### config.mk
export PLATFORM = ihp-sg13g2
export DESIGN_NAME = apb_master_arbiter
export DESIGN_NICKNAME = d
export VERILOG_FILES = /design/src/rtl/apb_master_arbiter.sv
export SDC_FILE = /design/constraint.sdc
export NUM_CORES = 1
export LEC_CHECK = 0
export BUFFER_PORTS_ARGS = -buffer_cell sg13g2_buf_2
export CAP_MARGIN = 0
export CORE_MARGIN = 17
export CORE_UTILIZATION = 30
export CTS_CLUSTER_DIAMETER = 30
export DETAILED_ROUTE_END_ITERATION = 12
export HOLD_SLACK_MARGIN = 0.08
export PLACE_DENSITY = 0.53
export SLEW_MARGIN = 10
export SYNTH_ARGS = -nofsm -noshare
export SYNTH_HDL_FRONTEND = slang
export SYNTH_SLANG_ARGS = --single-unit
### constraint.sdc
create_clock -name PCLK -period 2.9 [get_ports PCLK]
set_clock_uncertainty 0.1 [all_clocks]
set_input_delay 0.145 -clock PCLK [delete_from_list [all_inputs] [get_ports PCLK]]
set_output_delay 0.145 -clock PCLK [all_outputs]
set_load 0.05 [all_outputs]
### src/rtl/apb_master_arbiter.sv
// apb_master_arbiter: round-robin arbiter in front of a single-beat APB master.
// Shares one APB bus among NUM_REQ requesters and runs the SETUP/ACCESS sequence.
// A wait-state watchdog ends a hung transfer with an error.
// Ports:
//   PCLK, RESETn                   clock, async active-low reset
//   req_valid/write/addr/wdata/strb packed per-requester commands (slice i = requester i)
//   req_ready                      one-hot accept, combinational in the grant cycle
//   rsp_valid                      one-hot one-cycle completion pulse
//   rsp_rdata/slverr/timeout       shared response fields, valid with rsp_valid
//   PADDR..PENABLE                 APB master outputs
//   PRDATA, PREADY, PSLVERR        APB slave returns
module apb_master_arbiter #(
  parameter int unsigned NUM_REQ        = 2,
  parameter int unsigned ADDR_WIDTH     = 32,
  parameter int unsigned DATA_WIDTH     = 32,
  parameter int unsigned TIMEOUT_CYCLES = 16
) (
  input  logic                             PCLK,
  input  logic                             RESETn,
  input  logic [NUM_REQ-1:0]               req_valid,
  input  logic [NUM_REQ-1:0]               req_write,
  input  logic [NUM_REQ*ADDR_WIDTH-1:0]    req_addr,
  input  logic [NUM_REQ*DATA_WIDTH-1:0]    req_wdata,
  input  logic [NUM_REQ*(DATA_WIDTH/8)-1:0] req_strb,
  output logic [NUM_REQ-1:0]               req_ready,
  output logic [NUM_REQ-1:0]               rsp_valid,
  output logic [DATA_WIDTH-1:0]            rsp_rdata,
  output logic                             rsp_slverr,
  output logic                             rsp_timeout,
  output logic [ADDR_WIDTH-1:0]            PADDR,
  output logic [DATA_WIDTH-1:0]            PWDATA,
  output logic                             PWRITE,
  output logic [DATA_WIDTH/8-1:0]          PSTRB,
  output logic                             PSEL,
  output logic                             PENABLE,
  input  logic [DATA_WIDTH-1:0]            PRDATA,
  input  logic                             PREADY,
  input  logic                             PSLVERR
);

  localparam int unsigned STRB_W = DATA_WIDTH / 8;
  localparam int unsigned IDX_W  = (NUM_REQ > 1) ? $clog2(NUM_REQ) : 1;
  localparam int unsigned WD_W   = $clog2(TIMEOUT_CYCLES + 1);

  typedef enum logic [1:0] {
    S_IDLE   = 2'd0,
    S_SETUP  = 2'd1,
    S_ACCESS = 2'd2,
    S_DONE   = 2'd3
  } state_t;

  state_t           state;
  state_t           state_nxt;
  logic [IDX_W-1:0] last_grant;
  logic [IDX_W-1:0] owner;
  logic [IDX_W-1:0] grant_idx;
  logic [IDX_W-1:0] cand;
  logic             grant_vld;
  logic [WD_W-1:0]  wd_cnt;
  logic [WD_W-1:0]  wd_nxt;

  // Round-robin search starting just after the last granted requester.
  // Gated by RESETn so req_ready stays low while reset is held.
  always_comb begin
    grant_vld = 1'b0;
    grant_idx = last_grant;
    cand      = '0;
    for (int unsigned k = 1; k <= NUM_REQ; k++) begin
      cand = IDX_W'((32'(last_grant) + k) % NUM_REQ);
      if (!grant_vld && req_valid[cand]) begin
        grant_vld = 1'b1;
        grant_idx = cand;
      end
    end
    grant_vld = grant_vld & RESETn;
  end

  // Next-state, accept pulse and watchdog update.
  always_comb begin
    state_nxt = state;
    req_ready = '0;
    wd_nxt    = wd_cnt;
    case (state)
      S_IDLE: begin
        if (grant_vld && state == S_IDLE) begin
          req_ready[grant_idx] = 1'b1;
          state_nxt            = S_SETUP;
        end
      end
      S_SETUP: state_nxt = S_ACCESS;
      S_ACCESS: begin
        if (PREADY) begin
          state_nxt = S_DONE;
        end else begin
          wd_nxt = wd_cnt + WD_W'(1);
          if (wd_nxt == WD_W'(TIMEOUT_CYCLES)) state_nxt = S_DONE;
        end
      end
      S_DONE: begin
        wd_nxt    = '0;
        state_nxt = S_IDLE;
      end
      default: state_nxt = S_IDLE;
    endcase
  end

  // State register plus registered APB and response outputs.
  always_ff @(posedge PCLK or negedge RESETn) begin
    if (!RESETn) begin
      state       <= S_IDLE;
      last_grant  <= IDX_W'(NUM_REQ - 1);
      owner       <= '0;
      wd_cnt      <= '0;
      PSEL        <= 1'b0;
      PENABLE     <= 1'b0;
      PADDR       <= '0;
      PWDATA      <= '0;
      PWRITE      <= 1'b0;
      PSTRB       <= '0;
      rsp_valid   <= '0;
      rsp_rdata   <= '0;
      rsp_slverr  <= 1'b0;
      rsp_timeout <= 1'b0;
    end else begin
      state     <= state_nxt;
      wd_cnt    <= wd_nxt;
      PSEL      <= (state_nxt == S_SETUP) || (state_nxt == S_ACCESS);
      PENABLE   <= (state_nxt == S_ACCESS);
      rsp_valid <= '0;

      if (state == S_IDLE && grant_vld) begin
        last_grant <= grant_idx;
        owner      <= grant_idx;
        PADDR      <= req_addr[32'(grant_idx)*ADDR_WIDTH +: ADDR_WIDTH];
        PWDATA     <= req_wdata[32'(grant_idx)*DATA_WIDTH +: DATA_WIDTH];
        PWRITE     <= req_write[grant_idx];
        // Reads never present strobes on the bus.
        PSTRB      <= req_write[grant_idx] ? req_strb[32'(grant_idx)*STRB_W +: STRB_W]
                                           : STRB_W'(0);
      end

      // Completion: PREADY takes precedence over a watchdog expiring on the same edge.
      if (state == S_ACCESS && state_nxt == S_DONE) begin
        rsp_valid[owner] <= 1'b1;
        if (PREADY) begin
          rsp_rdata   <= PWRITE ? DATA_WIDTH'(0) : PRDATA;
          rsp_slverr  <= PSLVERR;
          rsp_timeout <= 1'b0;
        end else begin
          rsp_rdata   <= '0;
          rsp_slverr  <= 1'b1;
          rsp_timeout <= 1'b1;
        end
      end
    end
  end

endmodule
### ihp-sg13g2_excerpts/config.mk
# From ihp-sg13g2/config.mk (excerpt)
# The design's config.mk overrides what is set with ?=.
export DONT_USE_CELLS += \
sg13g2_lgcp_1 \
sg13g2_sighold \
sg13g2_slgcp_1 \
sg13g2_dfrbp_2
export CORE_MARGIN ?= 17.5
export PLACE_DENSITY ?= 0.65
export MIN_ROUTING_LAYER    ?= Metal2
export MAX_ROUTING_LAYER    ?= Metal5
### ihp-sg13g2_excerpts/tech.lef
# From ihp-sg13g2/lef/sg13g2_tech.lef (excerpt)
LAYER Metal2
  TYPE ROUTING ;
  DIRECTION VERTICAL ;
  PITCH 0.48 ;
  WIDTH 0.20 ;
END Metal2
LAYER Metal3
  TYPE ROUTING ;
  DIRECTION HORIZONTAL ;
  PITCH 0.42 ;
  WIDTH 0.20 ;
END Metal3
LAYER Metal4
  TYPE ROUTING ;
  DIRECTION VERTICAL ;
  PITCH 0.48 ;
  WIDTH 0.20 ;
END Metal4
LAYER Metal5
  TYPE ROUTING ;
  DIRECTION HORIZONTAL ;
  PITCH 0.42 ;
  WIDTH 0.20 ;
END Metal5
# From ihp-sg13g2/lef/sg13g2_stdcell.lef (excerpt)
SITE CoreSite
  CLASS CORE ;
  SIZE 0.48 BY 3.78 ;
END CoreSite
### ihp-sg13g2_excerpts/setRC.tcl
# From ihp-sg13g2/setRC.tcl (excerpt)
# kohm/um and pF/um, for estimates until the routed wires are extracted.
set_layer_rc -layer Metal2 -resistance 2.53519E-03 -capacitance 1.69121E-04
set_layer_rc -layer Metal3 -resistance 1.54329E-03 -capacitance 1.82832E-04
set_layer_rc -layer Metal4 -resistance 6.31424E-04 -capacitance 1.66454E-04
set_layer_rc -layer Metal5 -resistance 6.84051E-04 -capacitance 8.57431E-05
set_wire_rc -signal -resistance 2.07259E-03 -capacitance 1.73072E-04
set_wire_rc -clock -resistance 2.48603E-03 -capacitance 1.44812E-04
### ihp-sg13g2_excerpts/cells.lib
/* Parts of the Liberty data used for synthesis and timing (excerpt, values as in the source).
   Cells: for some kinds of gate, the type with the most instances after synthesis of run 1. Some
   cells of the worst setup path after layout of run 1 are included. Some of that path's arcs have
   their delay table, with only the index points near the path's slews and loads. Where several
   tables fit an arc's edges, the slowest sets its delay; tables that set no delay on this path are
   left out. Other cells, attributes and tables are omitted. */
/* ihp-sg13g2/lib/sg13g2_stdcell_typ_1p20V_25C.lib */
library (sg13g2_stdcell_typ_1p20V_25C) {
  delay_model : table_lookup;
  capacitive_load_unit (1,pf);
  leakage_power_unit : "1pW";
  time_unit : "1ns";
  voltage_unit : "1V";
  input_threshold_pct_fall : 50;
  input_threshold_pct_rise : 50;
  nom_temperature : 25;
  nom_voltage : 1.2;
  output_threshold_pct_fall : 50;
  output_threshold_pct_rise : 50;
  slew_lower_threshold_pct_fall : 20;
  slew_lower_threshold_pct_rise : 20;
  slew_upper_threshold_pct_fall : 80;
  slew_upper_threshold_pct_rise : 80;
  operating_conditions (sg13g2_stdcell_typ_1p20V_25C) {
    process : 1;
    temperature : 25;
    voltage : 1.2;
  }
  lu_table_template (TIMING_DELAY_7x7ds1) {
    variable_1 : input_net_transition;
    variable_2 : total_output_net_capacitance;
  }
  cell (sg13g2_and2_1) {
    area : 9.072;
    cell_leakage_power : 137.61;
    pin (X) {
      direction : "output";
      function : "(A*B)";
      max_capacitance : 0.3;
    }
    pin (A) {
      direction : "input";
      capacitance : 0.00254256;
    }
    pin (B) {
      direction : "input";
      capacitance : 0.00253612;
    }
  }
  cell (sg13g2_buf_1) {
    area : 7.2576;
    pin (X) {
      direction : "output";
      function : "A";
      max_capacitance : 0.3;
      timing () {
        related_pin : "A";
        timing_sense : positive_unate;
        timing_type : combinational;
        cell_rise (TIMING_DELAY_7x7ds1) {
          index_1 ("0.0966, 0.174, 0.3294, 0.6408");
          index_2 ("0.001, 0.0234, 0.039, 0.0648");
          values ( \
            "0.0829743, 0.149228, 0.192875, 0.26469", \
            "0.103788, 0.170779, 0.214343, 0.286279", \
            "0.132908, 0.202704, 0.246186, 0.317797", \
            "0.172056, 0.249008, 0.292117, 0.363637" \
          );
        }
      }
    }
    pin (A) {
      direction : "input";
      capacitance : 0.00226339;
    }
  }
  cell (sg13g2_buf_2) {
    area : 9.072;
    cell_leakage_power : 181.545;
    pin (X) {
      direction : "output";
      function : "A";
      max_capacitance : 0.6;
    }
    pin (A) {
      direction : "input";
      capacitance : 0.00261926;
    }
  }
  cell (sg13g2_dfrbpq_1) {
    area : 48.9888;
    cell_leakage_power : 510.516;
    pin (Q) {
      direction : "output";
      function : "IQ";
      max_capacitance : 0.3;
      timing () {
        related_pin : "CLK";
        timing_sense : non_unate;
        timing_type : rising_edge;
        cell_fall (TIMING_DELAY_7x7ds1) {
          index_1 ("0.0186, 0.0966, 0.174");
          index_2 ("0.001, 0.0234");
          values ( \
            "0.154285, 0.209118", \
            "0.191894, 0.246853", \
            "0.217177, 0.272107" \
          );
        }
      }
    }
    pin (CLK) {
      direction : "input";
      capacitance : 0.00276968;
    }
    pin (D) {
      direction : "input";
      capacitance : 0.00141962;
    }
    pin (RESET_B) {
      direction : "input";
      capacitance : 0.00508666;
    }
    ff (IQ,IQN) {
      clear : "RESET_B'";
      clocked_on : "CLK";
      next_state : "D";
    }
  }
  cell (sg13g2_dlygate4sd3_1) {
    area : 16.3296;
    pin (X) {
      direction : "output";
      function : "A";
      max_capacitance : 0.3;
      timing () {
        related_pin : "A";
        timing_sense : positive_unate;
        timing_type : combinational;
        cell_fall (TIMING_DELAY_7x7ds1) {
          index_1 ("0.0186, 0.0966");
          index_2 ("0.001, 0.0234");
          values ( \
            "0.35893, 0.437052", \
            "0.402075, 0.480173" \
          );
        }
      }
    }
    pin (A) {
      direction : "input";
      capacitance : 0.00150175;
    }
  }
  cell (sg13g2_mux2_1) {
    area : 18.144;
    cell_leakage_power : 246.339;
    pin (X) {
      direction : "output";
      function : "(!S*A0)+(S*A1)";
      max_capacitance : 0.3;
      timing () {
        related_pin : "S";
        timing_sense : negative_unate;
        timing_type : combinational;
        when : "(A0 * !A1)";
        cell_fall (TIMING_DELAY_7x7ds1) {
          index_1 ("0.0186, 0.0966, 0.174");
          index_2 ("0.001, 0.0234, 0.039");
          values ( \
            "0.138607, 0.204684, 0.240811", \
            "0.171992, 0.237997, 0.274246", \
            "0.193266, 0.259153, 0.295551" \
          );
        }
      }
    }
    pin (A0) {
      direction : "input";
      capacitance : 0.00278055;
    }
    pin (A1) {
      direction : "input";
      capacitance : 0.00288461;
    }
    pin (S) {
      direction : "input";
      capacitance : 0.00505031;
    }
  }
  cell (sg13g2_nand2_1) {
    area : 7.2576;
    cell_leakage_power : 81.2456;
    pin (Y) {
      direction : "output";
      function : "!(A*B)";
      max_capacitance : 0.3;
    }
    pin (A) {
      direction : "input";
      capacitance : 0.00288593;
    }
    pin (B) {
      direction : "input";
      capacitance : 0.00297812;
    }
  }
  cell (sg13g2_o21ai_1) {
    area : 9.072;
    pin (Y) {
      direction : "output";
      function : "!((A1+A2)*B1)";
      max_capacitance : 0.3;
      timing () {
        related_pin : "A2";
        timing_sense : negative_unate;
        timing_type : combinational;
        cell_rise (TIMING_DELAY_7x7ds1) {
          index_1 ("0.0186, 0.0966, 0.174");
          index_2 ("0.039, 0.0648");
          values ( \
            "0.323736, 0.501108", \
            "0.359716, 0.537206", \
            "0.394957, 0.572486" \
          );
        }
      }
    }
    pin (A1) {
      direction : "input";
      capacitance : 0.00337155;
    }
    pin (A2) {
      direction : "input";
      capacitance : 0.0033406;
    }
    pin (B1) {
      direction : "input";
      capacitance : 0.00320963;
    }
  }
}
Cells and area after synthesis of run 1, for the excerpt's cell types

Cells by type:

| library cell                  | number | area (µm²) |
|---|---|---|
| mux2_1                        | 166    | 3011.9 |
| dfrbpq_1                      | 116    | 5682.7 |
| and2_1                        | 32     | 290.3 |
| nand2_1                       | 20     | 145.2 |
| buf_2                         | 16     | 145.2 |
| o21ai_1                       | 15     | 136.1 |
| buf_1                         | 6      | 43.5 |
| types not in the excerpt (17) | 42     | 531.6 |
| all cells                     | 413    | 9986.5 |

Worst setup path after layout of run 1, arc by arc

With extracted wires. A load is pins plus wire; the timer also models wire resistance, so a delay can differ from the table's value at that load.

Path kind: reg2reg
Launch clock arrival: 0.3625 ns

Arcs:

| library cell  | arc      | edges        | wire delay to the input (ns) | input slew (ns) | load capacitance (pF) | cell delay (ns) | arrival at the output (ns) |
|---|---|---|---|---|---|---|---|
| dfrbpq_1      | CLK -> Q | rise -> fall | 0.0000                       | 0.0216          | 0.0136                | 0.1866          | 0.5491 |
| o21ai_1       | A2 -> Y  | fall -> rise | 0.0002                       | 0.0501          | 0.0458                | 0.3831          | 0.9323 |
| buf_1         | A -> X   | rise -> rise | 0.0032                       | 0.4690          | 0.0218                | 0.2180          | 1.1535 |
| buf_1         | A -> X   | rise -> rise | 0.0006                       | 0.1023          | 0.0272                | 0.1612          | 1.3153 |
| mux2_1        | S -> X   | rise -> fall | 0.0004                       | 0.1171          | 0.0024                | 0.1816          | 1.4973 |
| dlygate4sd3_1 | A -> X   | fall -> fall | 0.0000                       | 0.0333          | 0.0063                | 0.3856          | 1.8830 |
| mux2_1        | A0 -> X  | fall -> fall | 0.0001                       | 0.0460          | 0.0046                | 0.1201          | 2.0032 |

Arrival: 2.0032 ns
Required time: 3.0429 ns
Setup slack: 1.0396 ns

==> flow_summary.ini, run 1 <==
[routing]
wire_per_inst_um = 28.7
drc = 0
wirelength_mm = 27.7
drt_pass1_iterations = 4
ant_nets = 0
drt_iter0_drc = 159
vias_per_cell = 5.18
vias = 4997

[sta]
fmax_ghz = 0.538
drv_fanout = 1
rsz0062_at_grt = false
slew_headroom_pct = 81.3
holdWs_ns = 0.144
setup_viol = 0
fin_crit_sh_pct = 64.1
timing.setup.tns_ns = 0
finalHoldViolCount = 0
tightest_slew_ns = 0.469
report.final.slew_viol_count = 0
period_needed_ns = 1.86

[setup_path]
crit_arrival_ns = 2.00
cp_max_fo = 7
start_kind = flip-flop
end_kind = flip-flop
critPathKind = flip-flop to flip-flop
worstPathRequired_ns = 3.04

[grt]
antenna_found_initial = 0
grt_pass1_wl_mm = 41.8
grt_max_degree = 17
first_global_vias = 5696
track_usage_pct = 7.82
grt_overflow_total = 0

[synth]
synth_common_cells = mux2_1 (166), dfrbpq_1 (116), and2_1 (32)
yosys-top-cells-area = dfrbpq_1 (57%), mux2_1 (30%), and2_1 (2.9%)
yosysMostFrequentCell = mux2_1
yosysSeqAreaShare_pct = 56.9
syn_area_per_cell_um2 = 24.2
synth.top_cell.area_share_pct = 56.9
yosys.area_share.simple_pct = 6.38
ys_ff_latch = 116
netlist_area_um2 = 9990
yosysUniqueCellTypes = 24
synth_compound_area_share_pct = 2.18
synth_comb_area_leader = multiplexers
yosys.area.top_type = dfrbpq_1
syn-num-nets = 589
yosys_warnings = 1
synthXorXnorAreaFrac_pct = 0.145
synthMuxAreaShare_pct = 30.2
synth_cells = 413
synth_flop_cell = dfrbpq_1

[outcome]
violations = fanout limit
status = finished with violations

[floorplan]
dieArea_um2 = 46900
rows = 47
die_h_um = 216
core_um2 = 32300
die_w_um = 216
start_util_pct = 30.9
ios = 285
taps = 0

[cts]
cts_tree = built
cts_sinks = 116
cts_buffer_depth = 3
cts_buffers = 49
postCtsSetupBuffers = 0
clk_latency_ns = 0.37
path_clk_slew_ns = 0.02
cts-root-buf = buf_8
hold_buffers = 159
cts_max_level = 5
cts.repair.resized = 0

[power_and_ir_drop]
power_mw = 9.38
leakage_nw = 1140
ir_worst_vdd_mv = 7.55
cellPowerDensity_nw_per_um2 = 549

[final_layout]
diodes = 0
utilization_pct = 52.8
layout.nets = 1130
drive_gt1_share_pct = 35.8
n_fill_cell = 1696
area_growth_pct = 70.9

[job]
maxCapViolCount = 0

[placement]
place.gp.congestion = 0.623
port_buffers = 284
hpwl_mm = 21.1

[min_path]
hp-class = flip-flop to flip-flop
[layout by cell type (no fill, tap or decap)]
master           n
nand2_1         20
xnor2_1          1
buf_1           45
or2_1            1
nand2b_1         2
and2_1          32
nor2b_1          3
nor4_1           2
nor2_1           6
nand3b_1         1
o21ai_1         15
a21o_2           1
inv_1           19
nand3_1          1
buf_16          16
dfrbpq_1       116
nor4_2           1
buf_2          294
dlygate4sd3_1  178
buf_8           33
a21oi_1          6
nand4_1          1
nor3_1           3
mux2_1         166
a21o_1           1
[final timing paths]
kind                                              to  slack (ns)  depth (start not counted)                   start
max                           PWDATA[26]$_DFFE_PN0P_        1.04                          6  last_grant$_DFFE_PN1P_
min in group asynchronous     PWDATA[13]$_DFFE_PN0P_        0.28                          2                  RESETn
min reg2reg                   rsp_valid[0]$_DFF_PN0_        0.14                          1       owner$_DFFE_PN0P_
min                           rsp_valid[0]$_DFF_PN0_        0.14                          1       owner$_DFFE_PN0P_
max reg2reg                   PWDATA[26]$_DFFE_PN0P_        1.04                          6  last_grant$_DFFE_PN1P_
max in group asynchronous  rsp_rdata[11]$_DFFE_PN0P_        1.29                          7                  RESETn
[power by group]
part	switching, mW	internal, mW	total (mW)
registers	0.290	3.27	3.56
clock network	0.639	1.64	2.28
logic	1.98	1.56	3.54
total	2.91	6.47	9.38
[stage by stage]
step | instances | cell area (µm²) | worst slack, ns
finish | 964 | 17100 | 1.04
detailed placement | 725 | 12600 | 1.23
CTS | 945 | 16800 | 0.973
floorplan | 413 | 9990 | 1.55
global route | 964 | 17100 | 0.829
global placement | 725 | 12600 | 1.28
[state kept, by name, indices dropped and copies added, names as in the netlist]
| signal | count |
|---|---|
| PWDATA | 32 |
| rsp_rdata | 32 |
| PSEL | 1 |
| PWRITE | 1 |
| owner | 1 |
| PSTRB | 4 |
| wd_cnt | 5 |
| rsp_timeout | 1 |
| rsp_slverr | 1 |
| PENABLE | 1 |
| last_grant | 1 |
| rsp_valid | 2 |
| state | 2 |
| PADDR | 32 |
[cells by family (layout without fill, tap and decap cells)]
kind of cell / count (synthesis) / in the layout
xor gates and xnor gates: 1 / 1
AOI/OAI and AO/OA: 23 / 23
DFF: 116 / 116
and+or+nand+nor: 73 / 73
buffers and inverters: 34 / 585
muxes: 166 / 166
[metal layers]
layer / up-vias / part of all wire, % / routed length [µm] / global-route usage (%)
Metal1: 2636 / - / - / -
Metal4: 0 / 2.0 / 544 / 0.299
Metal5: - / 0 / 0 / 0
Metal2: 2295 / 52 / 14300 / 18.3
Metal3: 66 / 47 / 12900 / 13.2
[worst max-delay path, stage by stage (launching register included)]
cell and delay (ns):
dfrbpq_1 0.19, o21ai_1 0.38, buf_1 0.22, buf_1 0.16, mux2_1 0.18, dlygate4sd3_1 0.39, mux2_1 0.12
[layout make-up]
class                           count  area (µm²)  area share [%]
Sequential cell                   116        5680            33.3
Clock buffer                       49        1500            8.81
Inverter                            7        38.1           0.223
Timing Repair Buffer              517        5900            34.6
Multi-Input combinational cell    263        3880            22.7
Clock inverter                     12        65.3           0.383
No activity file was read; power rests on OpenSTA's default activity.
==> run 2, diff against run 1 <==
--- a/config.mk
+++ b/config.mk
@@ -5,6 +5,7 @@
 export SDC_FILE = /design/constraint.sdc
 export NUM_CORES = 1
 export LEC_CHECK = 0
+export ABC_AREA = 1
 export BUFFER_PORTS_ARGS = -buffer_cell sg13g2_buf_2
 export CAP_MARGIN = 0
 export CORE_MARGIN = 17
@@ -12,7 +13,7 @@
 export CTS_CLUSTER_DIAMETER = 30
 export DETAILED_ROUTE_END_ITERATION = 12
 export HOLD_SLACK_MARGIN = 0.08
-export PLACE_DENSITY = 0.53
+export PLACE_DENSITY = 0.54
 export SLEW_MARGIN = 10
 export SYNTH_ARGS = -nofsm -noshare
 export SYNTH_HDL_FRONTEND = slang
==> constraint.sdc (replaced) <==
create_clock -name PCLK -period 1.5 [get_ports PCLK]
set_clock_uncertainty 0.1 [all_clocks]
set_input_delay 0.075 -clock PCLK [delete_from_list [all_inputs] [get_ports PCLK]]
set_output_delay 0.075 -clock PCLK [all_outputs]
set_load 0.05 [all_outputs]
==> flow_summary.ini, run 2 <==
[placement]
place.gp.congestion = 0.602
port_buffers = 284
placedCellCount = 1069
hpwl_mm = 24.1

[cts]
cts_sinks = 116
cts-root-buf = buf_8
cts_tree = built
path_clk_slew_ns = 0.02
cts_buffers = 49
cts_max_level = 5
cts_buffer_depth = 3
clk_latency_ns = 0.36

[sta]
setup_viol = 0
period_needed_ns = 1.42
slew_headroom_pct = 90.6
tightest_slew_ns = 0.236
drv_fanout = 1
holdWs_ns = 0.152
fmax_ghz = 0.706
finalHoldViolCount = 0
report.final.slew_viol_count = 0
fin_crit_sh_pct = 94.4

[synth]
ys_ff_latch = 116
synth.top_cell.area_share_pct = 51.9
syn-num-nets = 910
syn_area_per_cell_um2 = 14.9
yosysMostFrequentCell = nand2_1
synth_common_cells = nand2_1 (278), dfrbpq_1 (116), inv_1 (105)
yosysSeqAreaShare_pct = 51.9
synth_cells = 734
yosys_warnings = 1
yosysUniqueCellTypes = 24
synth_flop_cell = dfrbpq_1
yosys.area.top_type = dfrbpq_1
yosys-top-cells-area = dfrbpq_1 (52%), nand2_1 (18%), o21ai_1 (8.3%)
netlist_area_um2 = 11000

[routing]
drt_pass1_iterations = 4
drc = 0
wire_per_inst_um = 25.0
wirelength_mm = 32.9
vias = 6663
wl_metal3_mm = 15.3
vias_per_cell = 5.07
ant_nets = 0
wl_metal4_um = 948
drt_iter0_drc = 307
wl_metal2_mm = 16.6

[setup_path]
crit_top_cell = nand2_1
slowest_delay_ns = 0.38
crit_arrival_ns = 1.56
cpMaxStageDelayCell = dlygate4sd3_1
worstPathRequired_ns = 1.65
cp_cell_sequence = inv_2 -> nand2_2 -> nand2_2 -> buf_16 -> buf_4 -> buf_2 -> nand2_1 -> o21ai_1 -> dlygate4sd3_1 -> nand2_1 -> nand2_1
start_kind = flip-flop
critPathKind = flip-flop to flip-flop
crit_buf_inv = 5
end_kind = flip-flop
path_delay_family = buffers and inverters
cp_max_fo = 7

[final_layout]
final_cells = 1314
area_growth_pct = 64.2
diodes = 0
final_common_cell = buf_2
drive_gt1_share_pct = 27.5
top_regs = PADDR: 32 flops, PWDATA: 32 flops, rsp_rdata: 32 flops
mostFrequentLayoutCells = buf_2 (294), nand2_1 (278), dlygate4sd3_1 (182), inv_1 (117), dfrbpq_1 (116)
layout.nets = 1480
utilization_pct = 49.9

[grt]
grt_overflow_total = 0
antenna_found_initial = 0
grt_max_degree = 17
track_usage_pct = 8.56
first_global_vias = 6934
grt_pass1_wl_mm = 49.0

[outcome]
status = finished with violations
violations = fanout limit

[floorplan]
start_util_pct = 30.4
ios = 285
die_w_um = 225
core_um2 = 36000
taps = 0
rows = 50
die_h_um = 225
dieArea_um2 = 50700

[min_path]
hp-class = flip-flop to flip-flop

[power_and_ir_drop]
ir_worst_vdd_mv = 17.7
leakage_nw = 1290
cellPowerDensity_nw_per_um2 = 933

[job]
maxCapViolCount = 0
==> run 2: cell families (layout without fill, tap and decap cells) <==
kind of cell           count (synthesis)  count (layout)  share of synthesized area [%]
AO/OA/AOI/OAI                        111             111                           9.24
XOR/XNOR                               1               1                          0.132
buffers and inverters                155             735                           13.7
flip-flops                           116             116                           51.9
AND/OR/NAND/NOR                      351             351                           25.1
==> run 2: per-stage QoR <==
stage	worst slack (ns)	setup TNS, ns	power [mW]	area, µm²
6_report	0.0845	0	16.8	18000
2_1_floorplan	0.254	0	10.5	11000
3_5_place_dp	0.221	0	11.9	13400
4_1_cts	0.0106	0	16.9	17900
5_1_grt	-0.000378	-0.000378	17.6	18000
3_3_place_gp	0.240	0	11.9	13400
==> run 2: metal layers <==
layer | part of all wire [%] | GRT usage, % | up-vias
Metal5 | 0 | 0 | -
Metal2 | 51 | 20.7 | 2976
Metal1 | - | - | 3538
Metal3 | 47 | 14.1 | 149
Metal4 | 2.9 | 0.181 | 0
==> run 2: report_power, final <==
group / total, mW / switching [mW] / internal [mW]
clock network: 4.44 / 1.26 / 3.18
logic: 5.92 / 3.91 / 2.02
registers: 6.43 / 0.431 / 6.00
==> run 2: layout make-up <==
type | count | area, µm²
fillers | 2075 | 18000
clock inverters | 12 | 65.3
flip-flops and latches | 116 | 5680
inverters | 108 | 593
repair buffers | 566 | 6360
multi-input cells | 463 | 3780
clock buffers | 49 | 1500
==> run 2: worst reg2reg max path, delay by kind of cell, from the launching register on <==
kind / cells / stage delay (ns)
compound gates: 1 / 0.04
simple gates: 5 / 0.26
flops: 1 / 0.19
buf+inv: 5 / 0.70
==> run 2: path summary, 6_finish.rpt <==
kind	from	endpoint	slack, ns	cells past startpoint
max	last_grant$_DFFE_PN1P_	PWDATA[18]$_DFFE_PN0P_	0.08	11
min	owner$_DFFE_PN0P_	rsp_valid[0]$_DFF_PN0_	0.15	1
max reg2reg	last_grant$_DFFE_PN1P_	PWDATA[18]$_DFFE_PN0P_	0.08	11
min reg2reg	owner$_DFFE_PN0P_	rsp_valid[0]$_DFF_PN0_	0.15	1
max in group asynchronous	RESETn	PWDATA[14]$_DFFE_PN0P_	0.25	6
min in group asynchronous	RESETn	PADDR[12]$_DFFE_PN0P_	0.51	4
==> run 2: what timing repair did <==
item | in CTS | in global routing
setup buffers | 0 | 2
hold endpoints to repair | 113 | 1
pin swaps | 0 | 1
hold buffers | 182 | 1
endpoints found under the setup margin | 1 | 15
resized for setup | 1 | 6
==> run 3, diff against run 2 <==
--- a/config.mk
+++ b/config.mk
@@ -5,7 +5,7 @@
 export SDC_FILE = /design/constraint.sdc
 export NUM_CORES = 1
 export LEC_CHECK = 0
-export ABC_AREA = 1
+export ABC_AREA = 0
 export BUFFER_PORTS_ARGS = -buffer_cell sg13g2_buf_2
 export CAP_MARGIN = 0
 export CORE_MARGIN = 17
@@ -13,7 +13,7 @@
 export CTS_CLUSTER_DIAMETER = 30
 export DETAILED_ROUTE_END_ITERATION = 12
 export HOLD_SLACK_MARGIN = 0.08
-export PLACE_DENSITY = 0.54
+export PLACE_DENSITY = 0.55
 export SLEW_MARGIN = 10
 export SYNTH_ARGS = -nofsm -noshare
 export SYNTH_HDL_FRONTEND = slang
==> flow_summary.ini, run 3 (synthesis gave the netlist of run 1 again) <==
[sta]
period_needed_ns = 1.41
fin_ws_ns = 0.0937
timing.setup.tns_ns = 0
tightest_slew_ns = 0.397
setup_viol = 0
finalHoldViolCount = 0
slew_headroom_pct = 84.2
fmax_ghz = 0.711
report.final.slew_viol_count = 0
drv_fanout = 1
fin_crit_sh_pct = 93.8

[setup_path]
crit_buf_inv = 3
worstPathRequired_ns = 1.64
cpMaxStageDelayCell = dlygate4sd3_1
critPathKind = flip-flop to flip-flop
start_kind = flip-flop
end_kind = flip-flop
slowest_delay_ns = 0.39
cp_max_fo = 5
cp_cell_sequence = nand4_1 -> buf_2 -> nor4_2 -> buf_2 -> o21ai_1 -> o21ai_1 -> dlygate4sd3_1
crit_arrival_ns = 1.55
path_delay_family = buffers and inverters

[final_layout]
seqCellArea_um2 = 5690
top_regs = PADDR: 32 flops, PWDATA: 32 flops, rsp_rdata: 32 flops
final_cell_area_um2 = 17500
final_common_cell = buf_2
n_fill_cell = 1658
diodes = 0
layout.nets = 1151
utilization_pct = 54.2
drive_gt1_share_pct = 36.8
area_growth_pct = 75.4
multi_input_area_um2 = 3890
mostFrequentLayoutCells = buf_2 (293), dlygate4sd3_1 (182), mux2_1 (166), dfrbpq_1 (113), buf_1 (47)

[cts]
clk_latency_ns = 0.36
cts_buffers = 49
cts_buffer_depth = 3
cts_sinks = 116
cts_tree = built
cts-root-buf = buf_8
cts_max_level = 5
path_clk_slew_ns = 0.02

[outcome]
violations = fanout limit
status = finished with violations

[power_and_ir_drop]
cellPowerDensity_nw_per_um2 = 1030
leakage_nw = 1130
ir_worst_vdd_mv = 13.9

[routing]
drt_pass1_iterations = 4
vias = 5222
drc = 0
ant_nets = 0
vias_per_cell = 5.30
wirelength_mm = 29.6
wire_per_inst_um = 30.0
drt_iter0_drc = 270

[floorplan]
dieArea_um2 = 46900
taps = 0
ios = 285
start_util_pct = 30.9
die_h_um = 216
core_um2 = 32300
rows = 47
die_w_um = 216

[placement]
hpwl_mm = 20.7
place.gp.congestion = 0.615
place_area_um2 = 12800
pre_cts_ws_ns = 0.195
port_buffers = 284

[grt]
antenna_found_initial = 0
track_usage_pct = 7.95
grt_pass1_wl_mm = 42.5
grt_overflow_total = 0
first_global_vias = 5751
grt_max_degree = 17

[min_path]
hp-class = flip-flop to flip-flop

[job]
maxCapViolCount = 0
## run 3: cell type report
type / instances / share of cell area [%]
flip-flops and latches: 116 / 32.5
inverters: 7 / 0.218
clock inverters: 12 / 0.373
repair buffers: 538 / 36.2
clock buffers: 49 / 8.59
multi-input cells: 263 / 22.2
## run 3: path summary, 6_finish.rpt
kind / startpoint / to / slack [ns] / cells after the start
hold / removal: owner$_DFFE_PN0P_ / rsp_valid[0]$_DFF_PN0_ / 0.15 / 1
setup / recovery: wd_cnt[1]$_DFFE_PN0P_ / rsp_slverr$_DFFE_PN0P_ / 0.09 / 7
hold reg to reg: owner$_DFFE_PN0P_ / rsp_valid[0]$_DFF_PN0_ / 0.15 / 1
setup reg to reg: wd_cnt[1]$_DFFE_PN0P_ / rsp_slverr$_DFFE_PN0P_ / 0.09 / 7
max in group asynchronous: RESETn / rsp_rdata[7]$_DFFE_PN0P_ / 0.42 / 5
min in group asynchronous: RESETn / wd_cnt[0]$_DFFE_PN0P_ / 0.24 / 2
## run 3: stage by stage
stage	total power [mW]	hold WS, ns	std cells
6_report	18.1	0.151	985
5_1_grt	18.8	0.170	985
4_1_cts	18.1	-0.103	957
3_5_place_dp	13.3	0.142	736
3_3_place_gp	13.2	0.142	736
2_1_floorplan	11.3	0.0720	413
## run 3: per-layer routing
| metal | wire length (µm) | GRT usage [%] |
|---|---|---|
| Metal3 | 12800 | 12.7 |
| Metal2 | 16400 | 19.9 |
| Metal4 | 367 | 0 |
| Metal5 | 0 | 0 |
## run 3: worst register-to-register path, stage delays in order (launching register included)
cell,delay (ns)
dfrbpq_1,0.22
nand4_1,0.12
buf_2,0.11
nor4_2,0.12
buf_2,0.13
o21ai_1,0.06
o21ai_1,0.05
dlygate4sd3_1,0.39
## run 3: power breakdown
group / switching [mW] / internal [mW]
Sequential: 0.568 / 6.33
Clock: 1.23 / 3.18
Combinational: 3.87 / 2.92
Total: 5.67 / 12.4
## run 3: what timing repair did
| item | in CTS | in global routing |
|---|---|---|
| endpoints found under the setup margin | 2 | 9 |
| resized for setup | 5 | 12 |
| setup buffers | 0 | 3 |
| endpoints found under the hold margin | 111 | 26 |
| pin swaps | 0 | 2 |
| gates cloned | 0 | 0 |
| hold buffers | 160 | 26 |
